[src/rtl/apb_pkg.sv]
// Shared types and helpers for the APB completer memory.
// Holds the FSM state encoding, the slave-select bit position and the byte-strobe merge function.
package apb_pkg;

   typedef enum logic [0:0] {
      IDLE   = 1'b0,
      ACCESS = 1'b1
   } apb_state_e;

   // The slave-select bit sits this many positions below ADD_WIDTH.
   localparam int SEL_BIT_OFS = 1;

   // strb_merge works on words of up to MAX_WIDTH bits; callers extend and truncate.
   localparam int MAX_WIDTH = 1024;
   localparam int MAX_STRB  = MAX_WIDTH / 8;

   function automatic int sel_bit(input int add_width);
      return add_width - SEL_BIT_OFS;
   endfunction

   function automatic logic [MAX_WIDTH-1:0] strb_merge(
      input logic [MAX_WIDTH-1:0] old_w,
      input logic [MAX_WIDTH-1:0] new_w,
      input logic [MAX_STRB-1:0]  strb
   );
      logic [MAX_WIDTH-1:0] res;
      res = old_w;
      for (int b = 0; b < MAX_STRB; b++) begin
         if (strb[b]) res[8*b +: 8] = new_w[8*b +: 8];
      end
      return res;
   endfunction

endpackage

[src/rtl/apb_byte_mem.sv]
// Word memory with per-byte write enables, synchronous write and registered read.
// The read register is cleared by reset or by rd_zero; the array itself is never reset.
module apb_byte_mem
   import apb_pkg::*;
#(
   parameter int WIDTH     = 32,
   parameter int MEM_DEPTH = 128,
   parameter int AW        = 7
) (
   input  logic               clk,
   input  logic               rst,
   input  logic               we,
   input  logic [AW-1:0]      waddr,
   input  logic [WIDTH-1:0]   wdata,
   input  logic [WIDTH/8-1:0] be,
   input  logic               re,
   input  logic               rd_zero,
   input  logic [AW-1:0]      raddr,
   output logic [WIDTH-1:0]   rdata
);

   logic [WIDTH-1:0] mem [MEM_DEPTH];

   always_ff @(posedge clk) begin
      if (we)
         mem[waddr] <= WIDTH'(strb_merge(MAX_WIDTH'(mem[waddr]), MAX_WIDTH'(wdata),
                                         MAX_STRB'(be)));
   end

   always_ff @(posedge clk) begin
      if (rst || rd_zero) rdata <= '0;
      else if (re)        rdata <= mem[raddr];
   end

endmodule

[src/rtl/apb_completer_mem.sv]
// APB completer in front of a byte-strobed word memory, with fixed wait states
// and PSLVERR for word indices beyond the implemented depth.
module apb_completer_mem
   import apb_pkg::*;
#(
   parameter int ADD_WIDTH   = 9,
   parameter int WIDTH       = 32,
   parameter int MEM_DEPTH   = 128,
   parameter int WAIT_CYCLES = 0
) (
   input  logic                 pclk,
   input  logic                 preset,
   input  logic                 psel,
   input  logic                 penable,
   input  logic                 pwrite,
   input  logic [ADD_WIDTH-1:0] paddr,
   input  logic [WIDTH-1:0]     pwdata,
   input  logic [WIDTH/8-1:0]   pstrb,
   output logic [WIDTH-1:0]     prdata,
   output logic                 pready,
   output logic                 pslverr
);

   localparam int         IDX_W     = sel_bit(ADD_WIDTH);
   localparam int         AW        = (MEM_DEPTH > 1) ? $clog2(MEM_DEPTH) : 1;
   localparam logic [3:0] WAIT_INIT = 4'(WAIT_CYCLES);

   apb_state_e         state;
   logic [3:0]         cnt;
   logic               wr_q;
   logic               err_q;
   logic [AW-1:0]      idx_q;
   logic [WIDTH-1:0]   wdata_q;
   logic [WIDTH/8-1:0] strb_q;

   logic [IDX_W-1:0]   idx_in;
   logic               err_in;
   logic               setup;
   logic               complete;
   logic               mem_we;
   logic               mem_re;
   logic               mem_rd_zero;

   // The select bit above the index is decoded upstream and not looked at here.
   assign idx_in   = paddr[IDX_W-1:0];
   assign err_in   = int'(idx_in) >= MEM_DEPTH;
   assign setup    = (state == IDLE) && psel && !penable;
   assign complete = (state == ACCESS) && psel && (cnt == 4'd0);

   // Write commits on the completing edge so a following setup reads the new word.
   assign mem_we      = complete && wr_q && !err_q && !preset;
   assign mem_re      = setup && !pwrite && !err_in && !preset;
   assign mem_rd_zero = setup && !pwrite && err_in;

   always_ff @(posedge pclk) begin
      if (preset) begin
         state   <= IDLE;
         cnt     <= '0;
         pready  <= 1'b0;
         pslverr <= 1'b0;
         wr_q    <= 1'b0;
         err_q   <= 1'b0;
         idx_q   <= '0;
         wdata_q <= '0;
         strb_q  <= '0;
      end else begin
         case (state)
            IDLE: begin
               if (setup) begin
                  state   <= ACCESS;
                  wr_q    <= pwrite;
                  idx_q   <= idx_in[AW-1:0];
                  wdata_q <= pwdata;
                  strb_q  <= pstrb;
                  err_q   <= err_in;
                  cnt     <= WAIT_INIT;
                  pready  <= (WAIT_INIT == 4'd0);
                  pslverr <= (WAIT_INIT == 4'd0) && err_in;
               end
            end
            ACCESS: begin
               // Completion or a dropped psel both end the transfer.
               if (!psel || cnt == 4'd0) begin
                  state   <= IDLE;
                  pready  <= 1'b0;
                  pslverr <= 1'b0;
               end else if (penable) begin
                  cnt     <= cnt - 4'd1;
                  pready  <= (cnt == 4'd1);
                  pslverr <= (cnt == 4'd1) && err_q;
               end
            end
            default: state <= IDLE;
         endcase
      end
   end

   apb_byte_mem #(
      .WIDTH     (WIDTH),
      .MEM_DEPTH (MEM_DEPTH),
      .AW        (AW)
   ) u_mem (
      .clk     (pclk),
      .rst     (preset),
      .we      (mem_we),
      .waddr   (idx_q),
      .wdata   (wdata_q),
      .be      (strb_q),
      .re      (mem_re),
      .rd_zero (mem_rd_zero),
      .raddr   (idx_in[AW-1:0]),
      .rdata   (prdata)
   );

endmodule

[config.mk]
export PLATFORM = ihp-sg13g2
export DESIGN_NAME = apb_completer_mem
export DESIGN_NICKNAME = d
export VERILOG_FILES = /design/src/rtl/apb_pkg.sv /design/src/rtl/apb_byte_mem.sv /design/src/rtl/apb_completer_mem.sv
export SDC_FILE = /design/constraint.sdc
export NUM_CORES = 2
export LEC_CHECK = 0
export CAP_MARGIN = 20
export CORE_ASPECT_RATIO = 2
export CORE_MARGIN = 20
export CORE_UTILIZATION = 65
export CTS_CLUSTER_DIAMETER = 30
export CTS_CLUSTER_SIZE = 8
export DETAILED_ROUTE_END_ITERATION = 10
export DONT_BUFFER_PORTS = 1
export PLACE_DENSITY_LB_ADDON = 0.2
export SLEW_MARGIN = 20
export SYNTH_ARGS = -nofsm -noshare
export SYNTH_HDL_FRONTEND = slang
export SYNTH_SLANG_ARGS = --single-unit
[constraint.sdc]
create_clock -name pclk -period 3.9 [get_ports pclk]
set_clock_uncertainty 0.2 [all_clocks]
set_input_delay 0.39 -clock pclk [delete_from_list [all_inputs] [get_ports pclk]]
set_output_delay 0.39 -clock pclk [all_outputs]
set_load 0.02 [all_outputs]
[ihp-sg13g2_excerpts/config.mk]
# From ihp-sg13g2/config.mk (excerpt)
# A value set with ?= is a default, which the design's own settings replace.
export DONT_USE_CELLS += \
sg13g2_lgcp_1 \
sg13g2_sighold \
sg13g2_slgcp_1 \
sg13g2_dfrbp_2
export IO_PLACER_V ?= Metal2
export IO_PLACER_H ?= Metal3
export MIN_ROUTING_LAYER    ?= Metal2
export MAX_ROUTING_LAYER    ?= Metal5
[ihp-sg13g2_excerpts/tech.lef]
# From ihp-sg13g2/lef/sg13g2_tech.lef (excerpt)
LAYER Metal1
  TYPE ROUTING ;
  DIRECTION HORIZONTAL ;
  PITCH 0.42 ;
  WIDTH 0.16 ;
END Metal1
LAYER Metal2
  TYPE ROUTING ;
  DIRECTION VERTICAL ;
  PITCH 0.48 ;
  WIDTH 0.20 ;
END Metal2
LAYER Metal3
  TYPE ROUTING ;
  DIRECTION HORIZONTAL ;
  PITCH 0.42 ;
  WIDTH 0.20 ;
END Metal3
LAYER Metal4
  TYPE ROUTING ;
  DIRECTION VERTICAL ;
  PITCH 0.48 ;
  WIDTH 0.20 ;
END Metal4
LAYER Metal5
  TYPE ROUTING ;
  DIRECTION HORIZONTAL ;
  PITCH 0.42 ;
  WIDTH 0.20 ;
END Metal5
# From ihp-sg13g2/lef/sg13g2_stdcell.lef (excerpt)
SITE CoreSite
  CLASS CORE ;
  SIZE 0.48 BY 3.78 ;
END CoreSite
[ihp-sg13g2_excerpts/setRC.tcl]
# From ihp-sg13g2/setRC.tcl (excerpt)
# kohm/um and pF/um, for estimates until the routed wires are extracted.
set_layer_rc -layer Metal2 -resistance 2.53519E-03 -capacitance 1.69121E-04
set_layer_rc -layer Metal3 -resistance 1.54329E-03 -capacitance 1.82832E-04
set_layer_rc -layer Metal4 -resistance 6.31424E-04 -capacitance 1.66454E-04
set_layer_rc -layer Metal5 -resistance 6.84051E-04 -capacitance 8.57431E-05
set_wire_rc -signal -resistance 2.07259E-03 -capacitance 1.73072E-04
set_wire_rc -clock -resistance 2.48603E-03 -capacitance 1.44812E-04
[ihp-sg13g2_excerpts/cells.lib]
/* Excerpt of the cell library that the flow read, with its values unchanged. It holds, for a
   selection of cell families, the type with the most instances after synthesis. Some cells of the
   worst setup path after synthesis are included. Delay tables are given for some arcs of that path,
   cut to the rows and columns near its slews and loads. Of an arc's conditions, only those that set
   its delay on the path are kept. Everything else is left out. */
/* ihp-sg13g2/lib/sg13g2_stdcell_typ_1p20V_25C.lib */
library (sg13g2_stdcell_typ_1p20V_25C) {
  delay_model : table_lookup;
  capacitive_load_unit (1,pf);
  leakage_power_unit : "1pW";
  time_unit : "1ns";
  voltage_unit : "1V";
  nom_temperature : 25;
  nom_voltage : 1.2;
  operating_conditions (sg13g2_stdcell_typ_1p20V_25C) {
    process : 1;
    temperature : 25;
    voltage : 1.2;
  }
  lu_table_template (TIMING_DELAY_7x7ds1) {
    variable_1 : input_net_transition;
    variable_2 : total_output_net_capacitance;
  }
  cell (sg13g2_a221oi_1) {
    area : 14.5152;
    pin (Y) {
      direction : "output";
      function : "!((A1*A2)+(B1*B2)+C1)";
      max_capacitance : 0.3;
      timing () {
        related_pin : "B1";
        timing_sense : negative_unate;
        timing_type : combinational;
        when : "(A1 * !A2 * B2 * !C1)";
        cell_rise (TIMING_DELAY_7x7ds1) {
          index_1 ("0.0186, 0.0966, 0.174");
          index_2 ("0.001, 0.0234");
          values ( \
            "0.0954356, 0.296232", \
            "0.122105, 0.32595", \
            "0.141586, 0.351917" \
          );
        }
      }
    }
    pin (A1) {
      direction : "input";
      capacitance : 0.00296655;
    }
    pin (A2) {
      direction : "input";
      capacitance : 0.00300247;
    }
    pin (B1) {
      direction : "input";
      capacitance : 0.00292453;
    }
    pin (B2) {
      direction : "input";
      capacitance : 0.00302059;
    }
    pin (C1) {
      direction : "input";
      capacitance : 0.0028559;
    }
  }
  cell (sg13g2_buf_4) {
    area : 14.5152;
    cell_leakage_power : 337.354;
    pin (X) {
      direction : "output";
      function : "A";
      max_capacitance : 1.2;
      timing () {
        related_pin : "A";
        timing_sense : positive_unate;
        timing_type : combinational;
        cell_rise (TIMING_DELAY_7x7ds1) {
          index_1 ("0.0186, 0.0966");
          index_2 ("0.001, 0.0936");
          values ( \
            "0.0708627, 0.146472", \
            "0.112562, 0.189354" \
          );
        }
      }
    }
    pin (A) {
      direction : "input";
      capacitance : 0.00370215;
    }
  }
  cell (sg13g2_dfrbpq_1) {
    area : 48.9888;
    cell_leakage_power : 510.516;
    pin (Q) {
      direction : "output";
      function : "IQ";
      max_capacitance : 0.3;
    }
    pin (CLK) {
      direction : "input";
      capacitance : 0.00276968;
    }
    pin (D) {
      direction : "input";
      capacitance : 0.00141962;
    }
    pin (RESET_B) {
      direction : "input";
      capacitance : 0.00508666;
    }
    ff (IQ,IQN) {
      clear : "RESET_B'";
      clocked_on : "CLK";
      next_state : "D";
    }
  }
  cell (sg13g2_mux2_1) {
    area : 18.144;
    cell_leakage_power : 246.339;
    pin (X) {
      direction : "output";
      function : "(!S*A0)+(S*A1)";
      max_capacitance : 0.3;
    }
    pin (A0) {
      direction : "input";
      capacitance : 0.00278055;
    }
    pin (A1) {
      direction : "input";
      capacitance : 0.00288461;
    }
    pin (S) {
      direction : "input";
      capacitance : 0.00505031;
    }
  }
  cell (sg13g2_mux4_1) {
    area : 38.1024;
    pin (X) {
      direction : "output";
      function : "(A0*(!S0*!S1))+(A1*(S0*!S1))+(A2*(!S0*S1))+(A3*(S0*S1))";
      max_capacitance : 0.3;
      timing () {
        related_pin : "A1";
        timing_sense : positive_unate;
        timing_type : combinational;
        cell_fall (TIMING_DELAY_7x7ds1) {
          index_1 ("0.0186, 0.0966, 0.174");
          index_2 ("0.001, 0.0234");
          values ( \
            "0.161784, 0.241322", \
            "0.192336, 0.271941", \
            "0.216692, 0.296882" \
          );
        }
      }
      timing () {
        related_pin : "S0";
        timing_sense : negative_unate;
        timing_type : combinational;
        when : "(A2 * !A3 * S1)";
        cell_fall (TIMING_DELAY_7x7ds1) {
          index_1 ("0.0186, 0.0966");
          index_2 ("0.001, 0.0234");
          values ( \
            "0.194835, 0.275779", \
            "0.234428, 0.315231" \
          );
        }
      }
    }
    pin (A0) {
      direction : "input";
      capacitance : 0.0027824;
    }
    pin (A1) {
      direction : "input";
      capacitance : 0.00275974;
    }
    pin (A2) {
      direction : "input";
      capacitance : 0.00278105;
    }
    pin (A3) {
      direction : "input";
      capacitance : 0.00284281;
    }
    pin (S0) {
      direction : "input";
      capacitance : 0.00824878;
    }
    pin (S1) {
      direction : "input";
      capacitance : 0.00501805;
    }
  }
}
# Use of the excerpt's cells after synthesis
# synth_cells_by_type
lib_cell	n	area_um2
mux2_1	4319	78363.9
dfrbpq_1	4180	204773.2
mux4_1	1025	39055.0
buf_4	687	9971.9
a221oi_1	107	1553.1
other types (30)	2836	27884.6
all cells	13154	361601.8

# Worst setup path after synthesis, arc by arc
# OpenSTA, ideal clock, no wires.
# synth_path_start
path_kind	in2reg
port_arrival_ns	0.3900
# synth_arcs
lib_cell	arc	edges	input_transition_ns	load_pF	cell_delay_ns
buf_8	A to X	rise to rise	0.0000	0.0377	0.0612
buf_8	A to X	rise to rise	0.0313	0.0561	0.0836
buf_8	A to X	rise to rise	0.0415	0.0520	0.0870
buf_4	A to X	rise to rise	0.0399	0.0746	0.1426
buf_4	A to X	rise to rise	0.0892	0.0774	0.1718
mux4_1	S0 to X	rise to fall	0.0925	0.0027	0.2385
mux4_1	A1 to X	fall to fall	0.0378	0.0029	0.1762
a221oi_1	B1 to Y	fall to rise	0.0384	0.0031	0.1210
a221oi_1	B2 to Y	rise to fall	0.1100	0.0014	0.0855
# synth_capture
arrival_time_ns	1.5574
t_required_ns	3.5657
path_slack_ns	2.0083

==> qor.txt <==
Status = finished with violations
Post-synth cell types = 35
Skew-Pair Late Insertion Delay = 530 ps
Placed Instances = 17660
Die footprint = 621200 um2
Violated checks = fanout limit
Area after DPL = 388800 um2
Final non-filler cell total = 19130
Placer Congestion = 0.5360
R2R Setup Slk = 520 ps
Clk buf depth = 4
Final Max Slew Viols = 0
Power Density = 261.9 nW/um2
Crit-path max cell delay = 850 ps
Fmax = 273.4 MHz
Vias = 131600
Routed WL per cell = 47.64 um
# rows = 278
Metal3 wire len = 325200 um
Max-fanout violation count = 12
Final HPWL DP = 672900 um
Core box area = 553800 um2
Mean Syn Cell Area = 27.49 um2
YS warnings = 1
First-pass DRT Iterations = 5
Max-slew headroom = 43.81%
Vias in the first global route = 127700
Maximum vdd drop = 6.789 mV
Seq. cell area = 204800 um2
Tmin final = 3657 ps
Residual DRC count = 0
Final WS setup = 242.8 ps
Largest net degree at the start of global routing = 353
H-tree depth = 7
Setup CP Type = input pin to flip-flop
Worst Path Arrival = 3870 ps
Metal2 wire length = 464200 um
CP Buf/Inv Count = 6
Place WS = -1909 ps
I/O Pins = 84
Clock-pin slew on the worst setup and hold paths = 20 ps
CP max FO = 212
Final ANT Viol Nets = 0
Clock Sinks = 4180
Period utilization = 93.78%
1st-iter DRT viols = 12390
Die Width = 567.4 um
Critical Path RT = 4110 ps
Slew @ Worst Pin = 1409 ps
Metal4 wire len = 119700 um
Gr ovfl total = 0
Post-Syn Instances = 13150
WL final = 911200 um
Die Y = 1095 um
Initial core utilization = 65.29%
RSZ-0062 raised after global routing = no
Global-route wire length before repair = 1240000 um
Fraction of layout cells with a size suffix above 1 = 10.30%
Hold Path Class = input pin to flip-flop
CP cell instances = buf_8, buf_8, nor2b_1, buf_4, buf_2, buf_1, a22oi_1, nand4_1, nand4_1, buf_2, or2_1, o21ai_1
Total track usage = 18.14%
Num CTS Buffers = 792
Setup TNS = 0 ps
Clock Tree Root = buf_16
Nets@finish = 18590
Mapped cell area = 361600 um2
CP startpoint kind = input pin
Most frequent cells in the layout = mux2_1, dfrbpq_1, tiehi
DR top layer = Metal5
Crit path max-delay family = buffers and inverters
Multi-input gate area = 136600 um2
Leak = 11040 nW
Final setup vio count = 0
Area Growth Syn to Fin = 20.91%
Fillers = 18390
Main flop type after synthesis = dfrbpq_1
Worst path slowest cell = buf_8
Initial antenna violation count = 45
CTS tree = done
FF+latch count, synth = 4180
Endpoint class of the critical path = flip-flop
PortBufs = 0
Tap Count = 0
Final Hold Vio Count = 0
Max_cap viols = 0
Post-synthesis sequential area ratio = 56.63%
Commonest non-fill, non-tap cell in the layout = mux2_1
Vias per cell = 6.879
Fin area = 437200 um2
-- where the power goes --
part	internal [mW]	switching, mW
Sequential	58.1	0.0709
Combinational	1.59	2.14
Clock	36.6	15.9
-- cell usage after synthesis, types with 5 or more instances --
library cell / count / area [um2]
a22oi_1: 120 / 1302
mux4_1: 1025 / 39050
mux2_1: 4319 / 78360
nor2b_1: 29 / 263.1
nor4_1: 18 / 196.0
nor2_1: 184 / 1335
and3_1: 5 / 63.50
nand2b_1: 176 / 1597
buf_16: 12 / 544.3
nand2_2: 321 / 3495
and2_1: 56 / 508.0
a21o_1: 14 / 177.8
buf_4: 687 / 9972
o21ai_1: 223 / 2023
nand2_1: 260 / 1887
inv_1: 23 / 125.2
buf_8: 177 / 4175
buf_1: 559 / 4057
nand4_1: 29 / 315.7
nor3_1: 40 / 362.9
or2_1: 19 / 172.4
a21oi_1: 141 / 1279
dfrbpq_1: 4180 / 204800
nand3b_1: 7 / 88.91
nand3_1: 255 / 2313
buf_2: 150 / 1361
or3_1: 6 / 76.20
a221oi_1: 107 / 1553
-- worst paths after layout --
check	from	to	depth (start not counted)
worst max-delay path	paddr[1]	u_mem.rdata[31]	12
worst min-delay path	paddr[4]	u_mem.rdata[2]	3
worst max register to register	idx_q[3]	u_mem.mem[106][8]	5
worst min register to register	cnt[3]	cnt[3]	2
-- registers in the layout, indices dropped and copies added (netlist names) --
name,flops
pslverr,1
state,1
wr_q,1
pready,1
err_q,1
idx_q,7
u_mem.mem,4096
wdata_q,32
cnt,4
u_mem.rdata,32
strb_q,4
-- layout make-up --
type                       instances  share of cell area [%]
sequential                      4180                   46.84
multi-input combinational       7365                   31.25
clock buffer                    1023                   10.16
tie                             4180                   6.939
timing repair buffer            2000                   4.238
clock inverter                   291                  0.4723
antenna                           64                 0.07968
inverter                          23                 0.02863
-- worst reg2reg max path, stage by stage (launching register included) --
cell,delay (ps)
dfrbpq_1,180
buf_1,200
nand2_1,280
nor2_1,1130
nand3_1,990
mux2_1,270
-- repair_timing --
| action | 4_1_cts | 5_1_grt |
|---|---|---|
| endpoints found under the hold margin | 74 | 2 |
| gates resized for setup | 22 | 47 |
| pin swaps | 4 | 9 |
| setup buffers | 0 | 0 |
| hold buffers | 77 | 2 |
| endpoints found under the setup margin | 32 | 32 |
-- kinds of logic (layout without fill, tap and decap cells) --
group | Yosys count | count (layout) | synth area share [%]
AND/OR/NAND/NOR | 1414 | 1414 | 3.541
buffers and inverters | 1608 | 3337 | 5.596
XOR/XNOR | 2 | 2 | 0.008028
AO/OA/AOI/OAI | 605 | 605 | 1.752
multiplexers | 5344 | 5344 | 32.47
flip-flops | 4180 | 4180 | 56.63
other | 1 | 4244 | 0.002007
-- layer usage --
metal   GRT usage [%]  vias to the layer above
Metal1              -                    59860
Metal2          45.95                    64400
Metal3          23.30                     7120
Metal4          5.807                      186
Metal5        0.03855                        -
-- metrics by stage --
step / total power [mW] / utilization [%] / hold slack [ps]
2_1_floorplan: 61.17 / - / 68.09
3_3_place_gp: 62.11 / 70.20 / 78.91
3_5_place_dp: 62.13 / 70.20 / 79.38
4_1_cts: 113.9 / 78.82 / 4.007
5_1_grt: 116.0 / 78.88 / 3.722
6_report: 114.5 / 78.94 / 34.89
No activity file was read; power rests on OpenSTA's default activity.
